This run uses the IHP SG13G2 PDK with a modified .lib file. The gates' delay, capacitance and power values were changed, so the results differ from those of the original IHP SG13G2. The other PDK files (.lef, .gds, wire RC) are unchanged.

===== src/rtl/mem_access_ctrl_if.sv =====
// Data-memory bus between the access sequencer (master) and the memory (slave).
interface mem_access_ctrl_if;
    logic        Mem_Req;
    logic        Mem_We;
    logic [31:0] Mem_Addr;
    logic [3:0]  Mem_BE;
    logic [31:0] Mem_WData;
    logic [31:0] Mem_RData;
    logic        Mem_Ready;

    modport master (
        output Mem_Req, Mem_We, Mem_Addr, Mem_BE, Mem_WData,
        input  Mem_RData, Mem_Ready
    );

    modport slave (
        input  Mem_Req, Mem_We, Mem_Addr, Mem_BE, Mem_WData,
        output Mem_RData, Mem_Ready
    );
endinterface


===== src/rtl/mem_access_ctrl.sv =====
// Load/store sequencer: turns pipeline memory requests into a word-aligned
// handshake with byte enables, stalling the pipeline across wait states.
module mem_access_ctrl #(
    parameter int TIMEOUT = 16,
    parameter int CNT_W   = 8
) (
    input  logic                 clk,
    input  logic                 reset,
    input  logic                 MemRead,
    input  logic                 MemWrite,
    input  logic                 Byte_Op,
    input  logic [31:0]          Address,
    input  logic [31:0]          Write_data,
    output logic [31:0]          Read_data,
    output logic                 Load_Select,
    output logic [1:0]           Offset,
    output logic                 Stall,
    output logic                 Access_Err,
    mem_access_ctrl_if.master    mem
);

    typedef enum logic [1:0] {IDLE, REQ, DONE} state_t;

    state_t      stateQ, stateD;
    logic [CNT_W-1:0] cntQ, cntD;
    logic [31:0] addrQ, addrD;
    logic [31:0] wdataQ, wdataD;
    logic        byteQ, byteD;
    logic        writeQ, writeD;
    logic        errQ, errD;
    logic [31:0] rdataQ, rdataD;
    logic [1:0]  offQ, offD;
    logic        lselQ, lselD;
    logic        reqActive;

    always_ff @(posedge clk) begin
        if (reset) begin
            stateQ <= IDLE;
            cntQ   <= '0;
            addrQ  <= '0;
            wdataQ <= '0;
            byteQ  <= 1'b0;
            writeQ <= 1'b0;
            errQ   <= 1'b0;
            rdataQ <= '0;
            offQ   <= '0;
            lselQ  <= 1'b0;
        end else begin
            stateQ <= stateD;
            cntQ   <= cntD;
            addrQ  <= addrD;
            wdataQ <= wdataD;
            byteQ  <= byteD;
            writeQ <= writeD;
            errQ   <= errD;
            rdataQ <= rdataD;
            offQ   <= offD;
            lselQ  <= lselD;
        end
    end

    always_comb begin
        stateD = stateQ;
        cntD   = cntQ;
        addrD  = addrQ;
        wdataD = wdataQ;
        byteD  = byteQ;
        writeD = writeQ;
        errD   = 1'b0;
        rdataD = rdataQ;
        offD   = offQ;
        lselD  = lselQ;
        Stall  = 1'b0;

        case (stateQ)
            IDLE: begin
                if (MemRead || MemWrite) begin
                    Stall  = 1'b1;
                    addrD  = Address;
                    wdataD = Write_data;
                    byteD  = Byte_Op;
                    writeD = MemWrite;
                    cntD   = '0;
                    // Conflicting or misaligned requests never reach the memory.
                    if ((MemRead && MemWrite) || (!Byte_Op && (Address[1:0] != 2'b00))) begin
                        errD   = 1'b1;
                        stateD = DONE;
                    end else begin
                        stateD = REQ;
                    end
                end
            end
            REQ: begin
                Stall = 1'b1;
                if (mem.Mem_Ready) begin
                    if (!writeQ) begin
                        rdataD = mem.Mem_RData;
                        offD   = addrQ[1:0];
                        lselD  = byteQ;
                    end
                    cntD   = '0;
                    stateD = DONE;
                end else if (cntQ == CNT_W'(TIMEOUT - 1)) begin
                    errD = 1'b1;
                    if (!writeQ) begin
                        rdataD = '0;
                        offD   = addrQ[1:0];
                        lselD  = byteQ;
                    end
                    cntD   = '0;
                    stateD = DONE;
                end else begin
                    cntD = cntQ + 1'b1;
                end
            end
            DONE: begin
                // Requests still visible here are the completed ones; drop them.
                stateD = IDLE;
            end
            default: begin
                stateD = IDLE;
            end
        endcase
    end

    assign reqActive = (stateQ == REQ);

    always_comb begin
        mem.Mem_Req   = reqActive;
        mem.Mem_We    = 1'b0;
        mem.Mem_Addr  = '0;
        mem.Mem_BE    = '0;
        mem.Mem_WData = '0;
        if (reqActive) begin
            mem.Mem_We   = writeQ;
            mem.Mem_Addr = {addrQ[31:2], 2'b00};
            if (byteQ) begin
                mem.Mem_BE    = 4'b0001 << addrQ[1:0];
                mem.Mem_WData = {4{wdataQ[7:0]}};
            end else begin
                mem.Mem_BE    = 4'b1111;
                mem.Mem_WData = wdataQ;
            end
        end
    end

    assign Read_data   = rdataQ;
    assign Offset      = offQ;
    assign Load_Select = lselQ;
    assign Access_Err  = errQ;

endmodule


===== src/flat_wrapper.sv =====
// flat-port wrapper written by rule: the top's interface ports become plain ports
module mem_access_ctrl_flat 
#(
    parameter int TIMEOUT = 16,
    parameter int CNT_W   = 8
)
  (clk, reset, MemRead, MemWrite, Byte_Op, Address, Write_data, Read_data, Load_Select, Offset, Stall, Access_Err, mem_Mem_Req, mem_Mem_We, mem_Mem_Addr, mem_Mem_BE, mem_Mem_WData, mem_Mem_RData, mem_Mem_Ready);
  mem_access_ctrl_if mem_i ();
  input  logic clk;
  input  logic reset;
  input  logic MemRead;
  input  logic MemWrite;
  input  logic Byte_Op;
  input  logic [31:0] Address;
  input  logic [31:0] Write_data;
  output logic [31:0] Read_data;
  output logic Load_Select;
  output logic [1:0] Offset;
  output logic Stall;
  output logic Access_Err;
  output wire logic [$bits(mem_i.Mem_Req)-1:0] mem_Mem_Req;
  output wire logic [$bits(mem_i.Mem_We)-1:0] mem_Mem_We;
  output wire logic [$bits(mem_i.Mem_Addr)-1:0] mem_Mem_Addr;
  output wire logic [$bits(mem_i.Mem_BE)-1:0] mem_Mem_BE;
  output wire logic [$bits(mem_i.Mem_WData)-1:0] mem_Mem_WData;
  input wire logic [$bits(mem_i.Mem_RData)-1:0] mem_Mem_RData;
  input wire logic [$bits(mem_i.Mem_Ready)-1:0] mem_Mem_Ready;
  assign mem_Mem_Req = mem_i.Mem_Req;
  assign mem_Mem_We = mem_i.Mem_We;
  assign mem_Mem_Addr = mem_i.Mem_Addr;
  assign mem_Mem_BE = mem_i.Mem_BE;
  assign mem_Mem_WData = mem_i.Mem_WData;
  assign mem_i.Mem_RData = mem_Mem_RData;
  assign mem_i.Mem_Ready = mem_Mem_Ready;
  mem_access_ctrl #(.TIMEOUT(TIMEOUT), .CNT_W(CNT_W)) u_core (.clk(clk), .reset(reset), .MemRead(MemRead), .MemWrite(MemWrite), .Byte_Op(Byte_Op), .Address(Address), .Write_data(Write_data), .Read_data(Read_data), .Load_Select(Load_Select), .Offset(Offset), .Stall(Stall), .Access_Err(Access_Err), .mem(mem_i));
endmodule

===== config.mk =====
export PLATFORM = ihp-sg13g2
export DESIGN_NAME = mem_access_ctrl_flat
export DESIGN_NICKNAME = d
export VERILOG_FILES = /design/src/rtl/mem_access_ctrl_if.sv /design/src/rtl/mem_access_ctrl.sv /design/src/flat_wrapper.sv
export SDC_FILE = /design/constraint.sdc
export NUM_CORES = 1
export LEC_CHECK = 0
export BUFFER_PORTS_ARGS = -buffer_cell sg13g2_buf_2
export CORE_ASPECT_RATIO = 1.2
export CORE_MARGIN = 25
export CORE_UTILIZATION = 40
export CTS_BUF_LIST = sg13g2_buf_2
export DETAILED_ROUTE_END_ITERATION = 10
export GPL_ROUTABILITY_DRIVEN = 0
export LIB_FILES = /design/modified/sg13g2_stdcell_typ_1p20V_25C.lib
export PLACE_DENSITY = 0.74
export RECOVER_POWER = 25
export SLEW_MARGIN = 10
export SYNTH_ARGS = -nofsm -noshare
export SYNTH_HDL_FRONTEND = slang
export SYNTH_SLANG_ARGS = --single-unit

===== constraint.sdc =====
create_clock -name clk -period 0.92 [get_ports clk]
set_clock_uncertainty 0.05 [all_clocks]
set_input_delay 0.046 -clock clk [delete_from_list [all_inputs] [get_ports clk]]
set_output_delay 0.046 -clock clk [all_outputs]
set_load 0.02 [all_outputs]

===== ihp-sg13g2_excerpts/config.mk =====
# From ihp-sg13g2/config.mk (excerpt)
# The design's config.mk overrides what is set with ?=.
export DONT_USE_CELLS += \
sg13g2_lgcp_1 \
sg13g2_sighold \
sg13g2_slgcp_1 \
sg13g2_dfrbp_2
export IO_PLACER_V ?= Metal2
export IO_PLACER_H ?= Metal3
export CORE_MARGIN ?= 17.5
export PLACE_DENSITY ?= 0.65
export MIN_ROUTING_LAYER    ?= Metal2
export MAX_ROUTING_LAYER    ?= Metal5

===== ihp-sg13g2_excerpts/tech.lef =====
# From ihp-sg13g2/lef/sg13g2_tech.lef (excerpt)
LAYER Metal2
  TYPE ROUTING ;
  DIRECTION VERTICAL ;
  PITCH 0.48 ;
  WIDTH 0.20 ;
END Metal2
LAYER Metal3
  TYPE ROUTING ;
  DIRECTION HORIZONTAL ;
  PITCH 0.42 ;
  WIDTH 0.20 ;
END Metal3
LAYER Metal4
  TYPE ROUTING ;
  DIRECTION VERTICAL ;
  PITCH 0.48 ;
  WIDTH 0.20 ;
END Metal4
LAYER Metal5
  TYPE ROUTING ;
  DIRECTION HORIZONTAL ;
  PITCH 0.42 ;
  WIDTH 0.20 ;
END Metal5
# From ihp-sg13g2/lef/sg13g2_stdcell.lef (excerpt)
SITE CoreSite
  CLASS CORE ;
  SIZE 0.48 BY 3.78 ;
END CoreSite

===== ihp-sg13g2_excerpts/setRC.tcl =====
# From ihp-sg13g2/setRC.tcl (excerpt)
# kohm/um and pF/um, for estimates until the routed wires are extracted.
set_layer_rc -layer Metal2 -resistance 2.53519E-03 -capacitance 1.69121E-04
set_layer_rc -layer Metal3 -resistance 1.54329E-03 -capacitance 1.82832E-04
set_layer_rc -layer Metal4 -resistance 6.31424E-04 -capacitance 1.66454E-04
set_layer_rc -layer Metal5 -resistance 6.84051E-04 -capacitance 8.57431E-05
set_wire_rc -signal -resistance 2.07259E-03 -capacitance 1.73072E-04
set_wire_rc -clock -resistance 2.48603E-03 -capacitance 1.44812E-04

===== ihp-sg13g2_excerpts/modified/cells.lib =====
/* modified .lib: these are not the original PDK's values */
/* Excerpt of the modified library that the flow read. Cells: for some kinds of gate, the type with
   the most instances after synthesis of run 1. Some cells of the worst setup path after layout of
   run 1 are included. Some of that path's arcs have their delay table, with only the index points
   near the path's slews and loads. Where several tables fit an arc's edges, the slowest sets its
   delay; tables that set no delay on this path are left out. The other tables are samples, cut to
   their first index points. Everything else is left out. */
/* /design/modified/sg13g2_stdcell_typ_1p20V_25C.lib (modified) */
library (sg13g2_stdcell_typ_1p20V_25C) {
  delay_model : table_lookup;
  capacitive_load_unit (1,pf);
  leakage_power_unit : "1pW";
  time_unit : "1ns";
  voltage_unit : "1V";
  nom_voltage : 1.2;
  power_lut_template (POWER_7x7ds1) {
    variable_1 : input_transition_time;
    variable_2 : total_output_net_capacitance;
  }
  lu_table_template (TIMING_DELAY_7x7ds1) {
    variable_1 : input_net_transition;
    variable_2 : total_output_net_capacitance;
  }
  power_lut_template (passive_POWER_7x1ds1) {
    variable_1 : input_transition_time;
  }
  cell (sg13g2_a21oi_1) {
    area : 9.072;
    cell_leakage_power : 191.177;
    pin (Y) {
      direction : "output";
      function : "!((A1*A2)+B1)";
      max_capacitance : 0.3;
      internal_power () {
        related_pin : "B1";
        rise_power (POWER_7x7ds1) {
          index_1 ("0.0186, 0.0966");
          index_2 ("0.001, 0.0234");
          values ( \
            "0.00176382, 0.00211574", \
            "0.00171707, 0.00192001" \
          );
        }
      }
    }
    pin (A1) {
      direction : "input";
      capacitance : 0.00430991;
      rise_capacitance : 0.00426987;
      fall_capacitance : 0.00434995;
    }
    pin (A2) {
      direction : "input";
      capacitance : 0.00436077;
      rise_capacitance : 0.00442702;
      fall_capacitance : 0.00429452;
    }
    pin (B1) {
      direction : "input";
      capacitance : 0.00411595;
      rise_capacitance : 0.00421678;
      fall_capacitance : 0.00401514;
    }
  }
  cell (sg13g2_a21oi_2) {
    area : 14.5152;
    pin (Y) {
      direction : "output";
      function : "!((A1*A2)+B1)";
      max_capacitance : 0.6;
      timing () {
        related_pin : "B1";
        timing_sense : negative_unate;
        timing_type : combinational;
        when : "(A1 * !A2)";
        cell_rise (TIMING_DELAY_7x7ds1) {
          index_1 ("0.0186, 0.0966, 0.174");
          index_2 ("0.001, 0.0468, 0.078");
          values ( \
            "0.0422092, 0.186058, 0.281119", \
            "0.069357, 0.223056, 0.318361", \
            "0.0852273, 0.258652, 0.355065" \
          );
        }
      }
    }
    pin (A1) {
      direction : "input";
      capacitance : 0.00831265;
      rise_capacitance : 0.0082341;
      fall_capacitance : 0.00839118;
    }
    pin (A2) {
      direction : "input";
      capacitance : 0.0086948;
      rise_capacitance : 0.00882504;
      fall_capacitance : 0.00856456;
    }
    pin (B1) {
      direction : "input";
      capacitance : 0.00806536;
      rise_capacitance : 0.00826776;
      fall_capacitance : 0.00786294;
    }
  }
  cell (sg13g2_and2_1) {
    area : 9.072;
    cell_leakage_power : 231.185;
    pin (X) {
      direction : "output";
      function : "(A*B)";
      max_capacitance : 0.3;
      timing () {
        related_pin : "A";
        timing_sense : positive_unate;
        timing_type : combinational;
        cell_rise (TIMING_DELAY_7x7ds1) {
          index_1 ("0.0186, 0.0966");
          index_2 ("0.001, 0.0234");
          values ( \
            "0.0563529, 0.11482", \
            "0.0837141, 0.143008" \
          );
        }
      }
    }
    pin (A) {
      direction : "input";
      capacitance : 0.00343246;
      rise_capacitance : 0.0034349;
      fall_capacitance : 0.00343;
    }
    pin (B) {
      direction : "input";
      capacitance : 0.00342376;
      rise_capacitance : 0.00349583;
      fall_capacitance : 0.0033517;
    }
  }
  cell (sg13g2_buf_1) {
    area : 7.2576;
    cell_leakage_power : 125.761;
    pin (X) {
      direction : "output";
      function : "A";
      max_capacitance : 0.3;
      timing () {
        related_pin : "A";
        timing_sense : positive_unate;
        timing_type : combinational;
        cell_fall (TIMING_DELAY_7x7ds1) {
          index_1 ("0.0186, 0.0966, 0.174");
          index_2 ("0.001, 0.0234");
          values ( \
            "0.0358348, 0.0733659", \
            "0.0581273, 0.0966525", \
            "0.0716863, 0.111156" \
          );
        }
      }
    }
    pin (A) {
      direction : "input";
      capacitance : 0.00258026;
      rise_capacitance : 0.00261371;
      fall_capacitance : 0.00254682;
    }
  }
  cell (sg13g2_buf_16) {
    area : 45.36;
    pin (X) {
      direction : "output";
      function : "A";
      max_capacitance : 4.8;
      timing () {
        related_pin : "A";
        timing_sense : positive_unate;
        timing_type : combinational;
        cell_fall (TIMING_DELAY_7x7ds1) {
          index_1 ("0.0186, 0.0966");
          index_2 ("0.001, 0.3744, 0.624");
          values ( \
            "0.0429236, 0.0881008, 0.112412", \
            "0.0681068, 0.114164, 0.138415" \
          );
        }
      }
    }
    pin (A) {
      direction : "input";
      capacitance : 0.0194369;
      rise_capacitance : 0.0197628;
      fall_capacitance : 0.019111;
    }
  }
  cell (sg13g2_buf_2) {
    area : 9.072;
    pin (X) {
      direction : "output";
      function : "A";
      max_capacitance : 0.6;
      timing () {
        related_pin : "A";
        timing_sense : positive_unate;
        timing_type : combinational;
        cell_rise (TIMING_DELAY_7x7ds1) {
          index_1 ("0.0186, 0.0966, 0.174");
          index_2 ("0.001, 0.0468, 0.078");
          values ( \
            "0.0381264, 0.0858174, 0.115578", \
            "0.0635857, 0.112012, 0.141739", \
            "0.0800584, 0.129492, 0.159265" \
          );
        }
      }
    }
    pin (A) {
      direction : "input";
      capacitance : 0.00298596;
      rise_capacitance : 0.00303582;
      fall_capacitance : 0.00293609;
    }
  }
  cell (sg13g2_buf_8) {
    area : 23.5872;
    pin (X) {
      direction : "output";
      function : "A";
      max_capacitance : 2.4;
      timing () {
        related_pin : "A";
        timing_sense : positive_unate;
        timing_type : combinational;
        cell_fall (TIMING_DELAY_7x7ds1) {
          index_1 ("0.0186, 0.0966, 0.174");
          index_2 ("0.001, 0.1872");
          values ( \
            "0.0428677, 0.0874371", \
            "0.0681346, 0.113527", \
            "0.0849572, 0.131821" \
          );
        }
      }
    }
    pin (A) {
      direction : "input";
      capacitance : 0.00976499;
      rise_capacitance : 0.00992809;
      fall_capacitance : 0.0096019;
    }
  }
  cell (sg13g2_dfrbpq_1) {
    area : 48.9888;
    cell_leakage_power : 653.46;
    pin (Q) {
      direction : "output";
      function : "IQ";
      max_capacitance : 0.3;
    }
    pin (CLK) {
      direction : "input";
      capacitance : 0.0034621;
      rise_capacitance : 0.00371169;
      fall_capacitance : 0.00317091;
      internal_power () {
        rise_power (passive_POWER_7x1ds1) {
          index_1 ("0.0186, 0.0966");
          values ( \
            "0.0146922, 0.0141785" \
          );
        }
      }
    }
    pin (D) {
      direction : "input";
      capacitance : 0.00177452;
      rise_capacitance : 0.00176191;
      fall_capacitance : 0.00178715;
    }
    pin (RESET_B) {
      direction : "input";
      capacitance : 0.00635832;
      rise_capacitance : 0.00637074;
      fall_capacitance : 0.00634798;
    }
    ff (IQ,IQN) {
      clear : "RESET_B'";
      clocked_on : "CLK";
      next_state : "D";
    }
  }
  cell (sg13g2_dfrbpq_2) {
    area : 50.8032;
    pin (Q) {
      direction : "output";
      function : "IQ";
      max_capacitance : 0.6;
      timing () {
        related_pin : "CLK";
        timing_sense : non_unate;
        timing_type : rising_edge;
        cell_fall (TIMING_DELAY_7x7ds1) {
          index_1 ("0.0186, 0.0966, 0.174");
          index_2 ("0.001, 0.0468");
          values ( \
            "0.126765, 0.174168", \
            "0.155323, 0.202672", \
            "0.174563, 0.221908" \
          );
        }
      }
    }
    pin (CLK) {
      direction : "input";
      capacitance : 0.00347382;
      rise_capacitance : 0.00372384;
      fall_capacitance : 0.00318214;
    }
    pin (D) {
      direction : "input";
      capacitance : 0.0017791;
      rise_capacitance : 0.00176666;
      fall_capacitance : 0.00179155;
    }
    pin (RESET_B) {
      direction : "input";
      capacitance : 0.0064134;
      rise_capacitance : 0.00642635;
      fall_capacitance : 0.00640261;
    }
    ff (IQ,IQN) {
      clear : "RESET_B'";
      clocked_on : "CLK";
      next_state : "D";
    }
  }
  cell (sg13g2_inv_1) {
    area : 5.4432;
    cell_leakage_power : 81.2741;
    pin (Y) {
      direction : "output";
      function : "!(A)";
      max_capacitance : 0.3;
      timing () {
        related_pin : "A";
        timing_sense : negative_unate;
        timing_type : combinational;
        cell_rise (TIMING_DELAY_7x7ds1) {
          index_1 ("0.0186, 0.0966");
          index_2 ("0.001, 0.0234, 0.039");
          values ( \
            "0.0176856, 0.0730113, 0.110198", \
            "0.0342567, 0.109546, 0.148214" \
          );
        }
      }
    }
    pin (A) {
      direction : "input";
      capacitance : 0.00318287;
      rise_capacitance : 0.00324031;
      fall_capacitance : 0.00312544;
    }
  }
  cell (sg13g2_nand2_1) {
    area : 7.2576;
    cell_leakage_power : 119.431;
    pin (Y) {
      direction : "output";
      function : "!(A*B)";
      max_capacitance : 0.3;
      internal_power () {
        related_pin : "B";
        rise_power (POWER_7x7ds1) {
          index_1 ("0.0186, 0.0966");
          index_2 ("0.001, 0.0234");
          values ( \
            "0.00186061, 0.00200133", \
            "0.0017151, 0.00187149" \
          );
        }
      }
    }
    pin (A) {
      direction : "input";
      capacitance : 0.00389601;
      rise_capacitance : 0.00395231;
      fall_capacitance : 0.0038397;
    }
    pin (B) {
      direction : "input";
      capacitance : 0.00402046;
      rise_capacitance : 0.00417964;
      fall_capacitance : 0.00386127;
    }
  }
  cell (sg13g2_nand2b_2) {
    area : 14.5152;
    pin (Y) {
      direction : "output";
      function : "!(!A_N*B)";
      max_capacitance : 0.6;
      timing () {
        related_pin : "A_N";
        timing_sense : positive_unate;
        timing_type : combinational;
        cell_fall (TIMING_DELAY_7x7ds1) {
          index_1 ("0.0186, 0.0966");
          index_2 ("0.001, 0.0468");
          values ( \
            "0.0606338, 0.135528", \
            "0.0881186, 0.163174" \
          );
        }
      }
    }
    pin (A_N) {
      direction : "input";
      capacitance : 0.00296957;
      rise_capacitance : 0.00301332;
      fall_capacitance : 0.00292583;
    }
    pin (B) {
      direction : "input";
      capacitance : 0.00758114;
      rise_capacitance : 0.00770631;
      fall_capacitance : 0.00745597;
    }
  }
  cell (sg13g2_nor2_1) {
    area : 7.2576;
    cell_leakage_power : 160.872;
    pin (Y) {
      direction : "output";
      function : "!(A+B)";
      max_capacitance : 0.3;
      timing () {
        related_pin : "A";
        timing_sense : negative_unate;
        timing_type : combinational;
        cell_rise (TIMING_DELAY_7x7ds1) {
          index_1 ("0.0186, 0.0966");
          index_2 ("0.001, 0.0234");
          values ( \
            "0.0302025, 0.1245", \
            "0.0472396, 0.146909" \
          );
        }
      }
    }
    pin (A) {
      direction : "input";
      capacitance : 0.00301027;
      rise_capacitance : 0.00298206;
      fall_capacitance : 0.00303849;
    }
    pin (B) {
      direction : "input";
      capacitance : 0.00288987;
      rise_capacitance : 0.00296284;
      fall_capacitance : 0.00281689;
    }
  }
  cell (sg13g2_o21ai_1) {
    area : 9.072;
    cell_leakage_power : 240.616;
    pin (Y) {
      direction : "output";
      function : "!((A1+A2)*B1)";
      max_capacitance : 0.3;
      timing () {
        related_pin : "A1";
        timing_sense : negative_unate;
        timing_type : combinational;
        cell_rise (TIMING_DELAY_7x7ds1) {
          index_1 ("0.0186, 0.0966");
          index_2 ("0.001, 0.0234, 0.039");
          values ( \
            "0.043447, 0.145358, 0.21514", \
            "0.0619764, 0.166421, 0.236387" \
          );
        }
      }
    }
    pin (A1) {
      direction : "input";
      capacitance : 0.0043493;
      rise_capacitance : 0.00446879;
      fall_capacitance : 0.00422981;
    }
    pin (A2) {
      direction : "input";
      capacitance : 0.00430937;
      rise_capacitance : 0.00455053;
      fall_capacitance : 0.00406822;
    }
    pin (B1) {
      direction : "input";
      capacitance : 0.00414042;
      rise_capacitance : 0.00425651;
      fall_capacitance : 0.00402434;
    }
  }
  cell (sg13g2_or2_1) {
    area : 9.072;
    cell_leakage_power : 227.492;
    pin (X) {
      direction : "output";
      function : "(A+B)";
      max_capacitance : 0.3;
      timing () {
        related_pin : "A";
        timing_sense : positive_unate;
        timing_type : combinational;
        cell_rise (TIMING_DELAY_7x7ds1) {
          index_1 ("0.0186, 0.0966");
          index_2 ("0.001, 0.0234");
          values ( \
            "0.0670764, 0.145586", \
            "0.111301, 0.190433" \
          );
        }
      }
    }
    pin (A) {
      direction : "input";
      capacitance : 0.00291312;
      rise_capacitance : 0.00290197;
      fall_capacitance : 0.00292426;
    }
    pin (B) {
      direction : "input";
      capacitance : 0.0027106;
      rise_capacitance : 0.00277177;
      fall_capacitance : 0.00264942;
    }
  }
  cell (sg13g2_tiehi) {
    area : 7.2576;
    cell_leakage_power : 121.358;
    pin (L_HI) {
      direction : "output";
      function : "1";
    }
  }
  cell (sg13g2_xnor2_1) {
    area : 14.5152;
    cell_leakage_power : 373.953;
    pin (Y) {
      direction : "output";
      function : "!(A^B)";
      max_capacitance : 0.3;
      timing () {
        related_pin : "A";
        timing_sense : non_unate;
        timing_type : combinational;
        cell_rise (TIMING_DELAY_7x7ds1) {
          index_1 ("0.0186, 0.0966, 0.174");
          index_2 ("0.001, 0.0234");
          values ( \
            "0.0397092, 0.136083", \
            "0.0598146, 0.159566", \
            "0.0723045, 0.179848" \
          );
        }
      }
    }
    pin (A) {
      direction : "input";
      capacitance : 0.00539692;
      rise_capacitance : 0.00542878;
      fall_capacitance : 0.00536506;
    }
    pin (B) {
      direction : "input";
      capacitance : 0.00488478;
      rise_capacitance : 0.00490523;
      fall_capacitance : 0.00486433;
    }
  }
}

Results with the modified .lib:
======== Use of the excerpt's cells after synthesis of run 1 ========
instances and area
  cell type                      count  total area (µm²)
  nand2_1                        176    1277.3
  dfrbpq_1                       112    5486.7
  a21oi_1                        99     898.1
  and2_1                         41     372.0
  o21ai_1                        39     353.8
  inv_1                          38     206.8
  buf_1                          25     181.4
  buf_2                          14     127.0
  nor2_1                         11     79.8
  buf_8                          5      117.9
  xnor2_1                        5      72.6
  buf_16                         3      136.1
  or2_1                          2      18.1
  a21oi_2                        1      14.5
  tiehi                          1      7.3
  types not in the excerpt (16)  65     662.2
  total                          637    10011.8

======== Cell delays on the worst setup path of the routed design of run 1 ========
Extracted parasitics: loads include the wires, and delays are computed at the effective capacitance, not at the whole load.
start of the path
  path kind ............................... flip-flop to output port
  launch clock arrival .................... 0.2389 ns
arc by arc
  cell type  timing arc  edge in and out  input wire delay (ns)  input slew (ns)  fanout  output load (pF)  cell delay (ns)
  dfrbpq_2   CLK to Q    rise to fall     0.0000                 0.0619           3       0.0100            0.1519
  nand2b_2   A_N to Y    fall to fall     0.0001                 0.0221           1       0.0120            0.0798
  buf_8      A to X      fall to fall     0.0001                 0.0355           3       0.0509            0.0602
  buf_16     A to X      fall to fall     0.0003                 0.0229           5       0.0423            0.0492
  buf_16     A to X      fall to fall     0.0006                 0.0161           8       0.0553            0.0485
  buf_1      A to X      fall to fall     0.0003                 0.0174           1       0.0127            0.0550
  a21oi_2    B1 to Y     fall to rise     0.0002                 0.0324           1       0.0118            0.0811
  buf_2      A to X      rise to rise     0.0002                 0.0791           1       0.0269            0.0849
end of the path
  data arrival time ....................... 0.8519 ns
  required time ........................... 0.8240 ns
  slack ................................... -0.0279 ns

Results with the modified .lib:
==> impl_metrics.py, run 1 <==
metrics = {
    "outcome": {
        "status": "complete, but fails checks",
        "violations": "max-fanout violations, negative setup slack",
    },
    "clock_network": {
        "numClockSinks": 112,
        "cts_buffers": 17,
        "clock_latency_ps": 240,
        "clockBufferDepth": 2,
        "clkTransAtPathRegs_ps": 60,
        "clockRootBuffer": "buf_2",
        "cts_tree": "done",
        "h-tree-depth": 4,
    },
    "yosys": {
        "yosysWarnings": 1,
        "synth_cell_types": 31,
        "syn_avg_cell_area_um2": 15.7,
        "yosysSeqAreaShare": 0.548,
        "ys_seq_elements": 112,
        "synth_area_um2": 10000,
        "postSynthCellCount": 637,
        "synth_ff_type": "dfrbpq_1",
    },
    "detailed_routing": {
        "dr_wl_metal3_um": 12400,
        "vias": 5758,
        "routed_wl_um": 29000,
        "metal2Wirelength_um": 15600,
        "drt_iter0_markers": 271,
        "viasPerCell": 5.04,
        "drc": 0,
        "drtPass1Iterations": 4,
        "wl_per_cell_um": 25.4,
        "metal4WireLength_um": 1070,
        "drtAntennaViolNets": 0,
    },
    "flow_run": {
        "maxCapViolations": 0,
    },
    "die": {
        "well_tap_count": 0,
        "die_area_um2": 43400,
        "rows": 45,
        "io_pins": 209,
        "die-height_um": 223,
        "core_um2": 24400,
        "start_util": 0.410,
        "die_w_um": 194,
    },
    "global_routing": {
        "grt-ovfl-total": 0,
        "track_usage": 0.0859,
        "grt_first_pass_wirelength_um": 42500,
        "grt_max_degree": 17,
        "grt_pass1_vias": 5923,
        "antenna_found_initial": 0,
    },
    "worst_setup_path": {
        "crit-reg2reg-launch": "u_core.stateQ[0]$_SDFFE_PP0P_",
        "crit_path_max_fanout": 8,
        "path_depth": 7,
        "cp_top_family": "buffers and inverters",
        "required_ps": 820,
        "critPathBufInv": 5,
        "path_class": "flop to output pin",
        "start_kind": "flop",
        "r2r_end": "u_core.wdataQ[11]$_SDFFE_PP0P_",
        "rr_worst_depth": 7,
        "startpoint": "u_core.stateQ[1]$_SDFFE_PP0P_",
        "r2r_setup_slack_ps": 0,
        "crit_end": "mem_Mem_WData[31]",
        "cp_slowest_cell": "dfrbpq_2",
        "path_common_cell": "buf_16",
        "cp_data_arrival_time_ps": 850,
        "end_kind": "output pin",
        "crit_chain": "nand2b_2, buf_8, buf_16, buf_16, buf_1, a21oi_2, buf_2",
        "cp_slowest_stage_delay_ps": 150,
    },
    "layout": {
        "seqCellArea_um2": 5490,
        "area_delta_synth_final_pct": 57.8,
        "multi_input_area_um2": 3920,
        "utilization": 0.647,
        "layout.nets": 1246,
        "nFillCells": 1209,
        "diodes": 0,
        "layout-drive-gt1-share": 0.268,
    },
    "power": {
        "internal-power_mw": 11.1,
        "p_sw_mw": 2.35,
        "power.share.clock": 0.121,
        "total_power_mw": 13.5,
        "p_per_area_nw_per_um2": 852,
        "ir_drop_mv": 25.4,
        "power_frac_comb": 0.183,
        "pwr-share-seq": 0.696,
        "p_sw_frac": 0.175,
        "p_leak_nw": 1210,
    },
    "timing": {
        "finalSetupViolCount": 10,
        "hold_viol_final": 0,
        "rsz0062_at_grt": "yes",
        "period_needed_ps": 948,
        "finalWorstSetupSlack_ps": -27.9,
        "fmax_mhz": 1060,
        "slew_headroom": 0.939,
        "period_share": 1.03,
        "worstMarginPinSlew_ps": 153,
        "drv_slew": 0,
        "drv_fanout": 1,
    },
    "place": {
        "dp_slack_ps": 20.6,
        "hpwl_um": 20500,
        "io_buffers": 206,
    },
    "hold_path": {
        "min_path_type": "input port to flop",
    },
}
-- sequential cells by signal, summed over array words and instances, names as in the netlist, 2 cells and up --
signal,count
u_core.Read_data,32
u_core.addrQ,32
u_core.wdataQ,32
u_core.cntQ,8
u_core.Offset,2
u_core.stateQ,2
-- placed cells by master, fill, tap and decap left out, types with 8 or more instances in the layout --
cell | netlist | layout
o21ai_1 | 39 | 39
tiehi | 1 | 112
and2_1 | 41 | 37
nand2b_1 | 31 | 28
a21oi_1 | 99 | 73
buf_16 | 3 | 8
nor2_1 | 11 | 11
a21oi_2 | 1 | 27
buf_8 | 5 | 27
buf_2 | 14 | 202
buf_1 | 25 | 88
dfrbpq_1 | 112 | 109
nand2_2 | 0 | 9
inv_1 | 38 | 37
dlygate4sd3_1 | 0 | 101
buf_4 | 1 | 15
nand2_1 | 176 | 167
-- worst min-delay path: stages --
cell	delay, ps
buf_2	60
nand2_1	30
o21ai_1	60
nor3_1	70
nor4_1	40
-- power by group through the flow --
stage / clock [mW] / sequential, mW / combinational [mW]
2_1_floorplan: 0 / 9.50 / 0.935
3_3_place_gp: 0 / 9.51 / 1.62
3_5_place_dp: 0 / 9.52 / 1.63
4_1_cts: 1.69 / 9.36 / 2.17
5_1_grt: 1.83 / 9.37 / 2.63
6_report: 1.63 / 9.37 / 2.46
-- metal layers --
| metal | part of all wire | up-vias | global-route usage |
|---|---|---|---|
| Metal2 | 0.54 | 2572 | 0.215 |
| Metal3 | 0.43 | 154 | 0.134 |
| Metal4 | 0.037 | 0 | 0.00330 |
| Metal1 | - | 3032 | - |
| Metal5 | 0 | - | 0 |
-- cell type report --
type,instances,area share
Sequential cell,112,0.348
Timing Repair Buffer,424,0.328
Multi-Input combinational cell,436,0.248
Tie cell,114,0.0524
Inverter,39,0.0144
Clock buffer,17,0.00976
-- repair_timing --
item	in CTS	in global routing
resized for setup	57	72
endpoints found under the hold margin	105	4
setup buffers	4	25
pin swaps	2	10
endpoints found under the setup margin	63	148
hold buffers	100	1
-- cells by family (layout without fill, tap and decap cells) --
family	after synthesis	count (layout)	share of synthesized area
compound gates	142	142	0.130
xor+xnor	5	5	0.00725
buf+inv	87	480	0.0794
flops	112	112	0.548
other cells	2	114	0.00145
simple gates	289	289	0.234
-- stage by stage --
step	hold slack, ps	cell area, um2	cells	setup TNS [ps]
2_1_floorplan	64.7	10800	749	0
3_3_place_gp	109	13000	997	0
3_5_place_dp	112	13000	997	0
4_1_cts	2.10	15200	1118	-195
5_1_grt	22.4	15800	1142	-4580
6_report	39.9	15800	1142	-90.4
-- cell usage after synthesis, types with 2 or more instances --
master	instances	area [um2]
a21oi_1	99	898
a22oi_1	2	21.7
and2_1	41	372
buf_1	25	181
buf_16	3	136
buf_2	14	127
buf_8	5	118
dfrbpq_1	112	5490
inv_1	38	207
nand2_1	176	1280
nand2b_1	31	281
nand3_1	5	45.4
nand4_1	4	43.5
nor2_1	11	79.8
nor3_1	7	63.5
nor4_1	5	54.4
nor4_2	2	43.5
o21ai_1	39	354
or2_1	2	18.1
xnor2_1	5	72.6
-- worst min path at each step --
stage | from | to | slack [ps] | depth (start not counted)
6_report | MemRead | u_core.stateQ[1]$_SDFFE_PP0P_ | 40 | 5
5_1_grt | MemRead | u_core.stateQ[1]$_SDFFE_PP0P_ | 20 | 5
4_1_cts | mem_Mem_Ready | u_core.Read_data[27]$_SDFFE_PP0P_ | 2 | 6
3_5_place_dp | mem_Mem_RData[19] | u_core.Read_data[19]$_SDFFE_PP0P_ | 110 | 3
3_3_place_gp | mem_Mem_RData[18] | u_core.Read_data[18]$_SDFFE_PP0P_ | 110 | 3
2_1_floorplan | mem_Mem_RData[10] | u_core.Read_data[10]$_SDFFE_PP0P_ | 60 | 2
(Power assumes the default switching activity.)
==> run 2, diff against run 1 <==
--- a/config.mk
+++ b/config.mk
@@ -6,6 +6,8 @@
 export NUM_CORES = 1
 export LEC_CHECK = 0
 export BUFFER_PORTS_ARGS = -buffer_cell sg13g2_buf_2
+export CELL_PAD_IN_SITES_DETAIL_PLACEMENT = 0
+export CELL_PAD_IN_SITES_GLOBAL_PLACEMENT = 1
 export CORE_ASPECT_RATIO = 1.2
 export CORE_MARGIN = 25
 export CORE_UTILIZATION = 40
@@ -13,7 +15,7 @@
 export DETAILED_ROUTE_END_ITERATION = 10
 export GPL_ROUTABILITY_DRIVEN = 0
 export LIB_FILES = /design/modified/sg13g2_stdcell_typ_1p20V_25C.lib
-export PLACE_DENSITY = 0.74
+export PLACE_DENSITY_LB_ADDON = 0.1
 export RECOVER_POWER = 25
 export SLEW_MARGIN = 10
 export SYNTH_ARGS = -nofsm -noshare
Results with the modified .lib:
==> impl_metrics.py, run 2 (synthesized netlist as in run 1, its figures left out) <==
metrics = {
    "clock_network": {
        "clock_latency_ps": 240,
        "h-tree-depth": 4,
        "clkTransAtPathRegs_ps": 70,
        "cts_tree": "done",
        "clockBufferDepth": 2,
        "numClockSinks": 112,
        "clockRootBuffer": "buf_2",
        "cts_buffers": 17,
    },
    "layout": {
        "area_delta_synth_final_pct": 57.9,
        "final_common_cell": "buf_2",
        "layout.nets": 1224,
        "finalNonFillerCells": 1120,
        "layout-drive-gt1-share": 0.322,
        "diodes": 0,
        "final_cell_mix": "204 x buf_2, 127 x nand2_1, 112 x tiehi",
        "utilization": 0.648,
    },
    "detailed_routing": {
        "drtPass1Iterations": 4,
        "viasPerCell": 4.95,
        "drt_iter0_markers": 224,
        "drc": 0,
        "metal4WireLength_um": 260,
        "routed_wl_um": 27600,
        "metal2Wirelength_um": 15100,
        "wl_per_cell_um": 24.7,
        "vias": 5548,
        "drtAntennaViolNets": 0,
        "dr_wl_metal3_um": 12200,
    },
    "die": {
        "well_tap_count": 0,
        "die_area_um2": 43400,
        "start_util": 0.410,
        "die-height_um": 223,
        "core_um2": 24400,
        "die_w_um": 194,
        "rows": 45,
        "io_pins": 209,
    },
    "worst_setup_path": {
        "start_kind": "flop",
        "crit-reg2reg-launch": "u_core.stateQ[1]$_SDFFE_PP0P_",
        "crit_chain": "nand2b_1, buf_4, buf_8, buf_16, buf_16, a21oi_2, buf_2",
        "r2r_setup_slack_ps": 30,
        "end_kind": "output pin",
        "r2r_end": "u_core.addrQ[9]$_SDFFE_PP0P_",
        "cp_slowest_stage_delay_ps": 150,
        "rr_worst_depth": 9,
        "cp_slowest_cell": "dfrbpq_2",
        "startpoint": "u_core.stateQ[1]$_SDFFE_PP0P_",
        "required_ps": 820,
        "path_common_cell": "buf_16",
        "crit_path_max_fanout": 8,
        "cp_data_arrival_time_ps": 830,
        "path_class": "flop to output pin",
    },
    "hold_path": {
        "whs_endpoint": "u_core.Read_data[10]$_SDFFE_PP0P_",
        "min_path_type": "input port to flop",
        "holdPathStages": 5,
        "hold_start": "mem_Mem_Ready",
    },
    "timing": {
        "rsz0062_at_grt": "yes",
        "fmax_mhz": 1080,
        "period_needed_ps": 928,
        "drv_slew": 0,
        "hold_ws_ps": 32.6,
        "finalWorstSetupSlack_ps": -8.31,
        "period_share": 1.01,
        "slew_headroom": 0.934,
        "hold_viol_final": 0,
        "finalSetupViolCount": 2,
        "drv_fanout": 1,
        "worstMarginPinSlew_ps": 165,
    },
    "place": {
        "hpwl_um": 21200,
        "dp_slack_ps": 32.7,
        "io_buffers": 206,
        "dpl.cell_count": 987,
    },
    "flow_run": {
        "maxCapViolations": 0,
    },
    "global_routing": {
        "grt_max_degree": 17,
        "track_usage": 0.0838,
        "grt_first_pass_wirelength_um": 41800,
        "antenna_found_initial": 0,
        "grt-ovfl-total": 0,
        "grt_pass1_vias": 5988,
    },
    "outcome": {
        "status": "complete, but fails checks",
        "violations": "max-fanout violations, negative setup slack",
    },
    "power": {
        "p_per_area_nw_per_um2": 845,
        "ir_drop_mv": 11.2,
        "total_power_mw": 13.4,
        "p_leak_nw": 1200,
    },
}
-- run 2: changes by cell type in the layout (fill, tap and decap cells not counted), moves of 5 or more --
cell and delta:
buf_1 -18, a21oi_1 -14, nand2_2 +40, buf_4 -5, nand2_1 -40, a21oi_2 +14
-- run 2: what timing repair did --
item | in CTS | in global routing
resized for setup | 115 | 90
endpoints found under the setup margin | 68 | 154
hold endpoints to repair | 103 | 1
setup buffers | 15 | 6
hold buffers | 100 | 1
pin swaps | 10 | 17
-- run 2: cell type report --
class | instances | area [um2]
Clock buffer | 17 | 154
Multi-Input combinational cell | 436 | 4150
Fill cell | 1233 | 8600
Inverter | 39 | 220
Sequential cell | 112 | 5500
Timing Repair Buffer | 402 | 4960
Tie cell | 114 | 827
-- run 2: worst max-delay path by stage --
stage | to | slack, ps | cells past startpoint
6_report | mem_Mem_WData[31] | -8 | 7
5_1_grt | mem_Mem_WData[31] | -80 | 7
4_1_cts | mem_Mem_Addr[24] | -20 | 7
3_5_place_dp | u_core.Read_data[29]$_SDFFE_PP0P_ | 30 | 6
3_3_place_gp | u_core.Read_data[23]$_SDFFE_PP0P_ | 40 | 6
2_1_floorplan | u_core.Read_data[10]$_SDFFE_PP0P_ | 90 | 6
-- run 2: stage by stage --
| step | setup TNS, ps | instance area (um2) |
|---|---|---|
| floorplan | 0 | 10800 |
| global placement | 0 | 12800 |
| detailed placement | 0 | 12800 |
| CTS | -258 | 15400 |
| global route | -3390 | 15800 |
| finish | -13.1 | 15800 |
-- run 2: power breakdown --
group          total [mW]  internal [mW]  switching [mW]
Clock                1.62          0.497            1.12
Combinational        2.38           1.28            1.10
Sequential           9.37           9.23           0.138
Total                13.4           11.0            2.36
-- run 2: routing by layer --
metal | track usage | share of wire | vias up
Metal4 | 0 | 0.0094 | 0
Metal3 | 0.135 | 0.44 | 64
Metal2 | 0.207 | 0.55 | 2505
Metal1 | - | - | 2979
Metal5 | 0 | 0 | -
-- run 2: worst max-delay path: cells and delay by family, from the launching register on --
family	cells	cell delay, ps
compound gates	1	70
simple gates	1	60
flops	1	150
buf+inv	5	300
==> run 3, diff against run 2 <==
--- a/config.mk
+++ b/config.mk
@@ -8,7 +8,7 @@
 export BUFFER_PORTS_ARGS = -buffer_cell sg13g2_buf_2
 export CELL_PAD_IN_SITES_DETAIL_PLACEMENT = 0
 export CELL_PAD_IN_SITES_GLOBAL_PLACEMENT = 1
-export CORE_ASPECT_RATIO = 1.2
+export CORE_ASPECT_RATIO = 0.75
 export CORE_MARGIN = 25
 export CORE_UTILIZATION = 40
 export CTS_BUF_LIST = sg13g2_buf_2
Results with the modified .lib:
==> impl_metrics.py, run 3 (synthesized netlist as in run 1, its figures left out) <==
metrics = {
    "timing": {
        "drv_fanout": 1,
        "fmax_mhz": 1120,
        "slew_headroom": 0.938,
        "fin_setup_tns_ps": 0,
        "drv_slew": 0,
        "period_share": 0.969,
        "period_needed_ps": 891,
        "hold_ws_ps": 122,
        "finalSetupViolCount": 0,
        "rsz0062_at_grt": "yes",
        "hold_viol_final": 0,
        "worstMarginPinSlew_ps": 155,
    },
    "clock_network": {
        "clockRootBuffer": "buf_2",
        "clock_latency_ps": 230,
        "cts_tree": "done",
        "numClockSinks": 112,
        "clkTransAtPathRegs_ps": 60,
        "cts_buffers": 17,
        "clockBufferDepth": 2,
        "h-tree-depth": 4,
    },
    "place": {
        "dpl.cell_count": 983,
        "place_area_um2": 12800,
        "hpwl_um": 21300,
        "io_buffers": 206,
    },
    "outcome": {
        "status": "complete, but fails checks",
        "violations": "max-fanout violations",
    },
    "detailed_routing": {
        "drt_iter0_markers": 283,
        "viasPerCell": 4.90,
        "drtAntennaViolNets": 0,
        "drtPass1Iterations": 4,
        "drc": 0,
        "wl_per_cell_um": 24.1,
        "vias": 5536,
        "routed_wl_um": 27300,
    },
    "die": {
        "die_area_um2": 43500,
        "start_util": 0.416,
        "core_um2": 24100,
        "well_tap_count": 0,
        "io_pins": 209,
        "rows": 35,
        "die-height_um": 187,
        "die_w_um": 233,
    },
    "layout": {
        "area_delta_synth_final_pct": 56.4,
        "final_common_cell": "buf_2",
        "finalNonFillerCells": 1129,
        "layout.nets": 1233,
        "design_area_um2": 15700,
        "final_cell_mix": "204 x buf_2, 169 x nand2_1, 112 x tiehi",
        "diodes": 0,
        "layout-drive-gt1-share": 0.267,
    },
    "global_routing": {
        "grt_first_pass_wirelength_um": 40500,
        "track_usage": 0.0815,
        "grt_pass1_vias": 5929,
        "antenna_found_initial": 0,
        "grt_max_degree": 17,
        "grt-ovfl-total": 0,
    },
    "power": {
        "ir_drop_mv": 18.1,
        "p_leak_nw": 1160,
        "total_power_mw": 13.3,
        "p_per_area_nw_per_um2": 853,
    },
    "flow_run": {
        "maxCapViolations": 0,
    },
    "worst_setup_path": {
        "end_kind": "output pin",
        "crit_chain": "buf_8, buf_2, nand2b_1, a21oi_2, buf_2",
        "path_class": "flop to output pin",
        "path_common_cell": "buf_2",
        "cp_data_arrival_time_ps": 800,
        "cp_slowest_stage_delay_ps": 190,
        "start_kind": "flop",
        "cp_slowest_cell": "dfrbpq_2",
        "crit_path_max_fanout": 8,
        "required_ps": 820,
    },
    "hold_path": {
        "min_path_type": "input port to flop",
    },
}
## run 3: cell types whose count changed in the layout (fill, tap and decap cells not counted), sizes merged
cell / change
buf: +7
dlygate4sd3: +2
## run 3: critical path: cells and delay by family, from the launching register on
kind            cells  cell delay, ps
simple gates        1              90
buf+inv             3             220
compound gates      1              80
flops               1             190
## run 3: report_power, final
| part | switching (mW) | internal, mW |
|---|---|---|
| Combinational | 1.04 | 1.33 |
| Sequential | 0.144 | 9.23 |
| Clock | 1.11 | 0.499 |
## run 3: repair_timing
action	CTS	global route
resized for setup	84	58
hold buffers	101	1
setup buffers	9	19
setup endpoints to repair	67	160
pin swaps	3	11
hold endpoints to repair	102	1
## run 3: worst paths after layout
kind,start,to,slack [ps],depth (start not counted)
setup / recovery,u_core.byteQ$_SDFFE_PP0P_,mem_Mem_WData[11],30,5
setup reg to reg,u_core.stateQ[1]$_SDFFE_PP0P_,u_core.Read_data[23]$_SDFFE_PP0P_,50,8
hold reg to reg,u_core.Read_data[26]$_SDFFE_PP0P_,u_core.Read_data[26]$_SDFFE_PP0P_,180,2
hold / removal,mem_Mem_RData[17],u_core.Read_data[17]$_SDFFE_PP0P_,120,4
## run 3: final cells by class
type	count	area [um2]
Timing Repair Buffer	411	5040
Clock buffer	17	154
Sequential cell	112	5500
Inverter	39	220
Multi-Input combinational cell	436	3920
Fill cell	1244	8410
Tie cell	114	827
## run 3: layer usage
| layer | up-vias | wire, um | GRT usage |
|---|---|---|---|
| Metal1 | 2999 | - | - |
| Metal5 | - | 10 | 0 |
| Metal3 | 73 | 12100 | 0.137 |
| Metal4 | 2 | 423 | 0 |
| Metal2 | 2462 | 14700 | 0.196 |
## run 3: metrics by stage
step / utilization / setup slack [ps]
floorplan: - / 87.5
global placement: 0.532 / 42.4
detailed placement: 0.532 / -8.67
CTS: 0.631 / -27.4
global route: 0.651 / -66.6
finish: 0.651 / 28.6
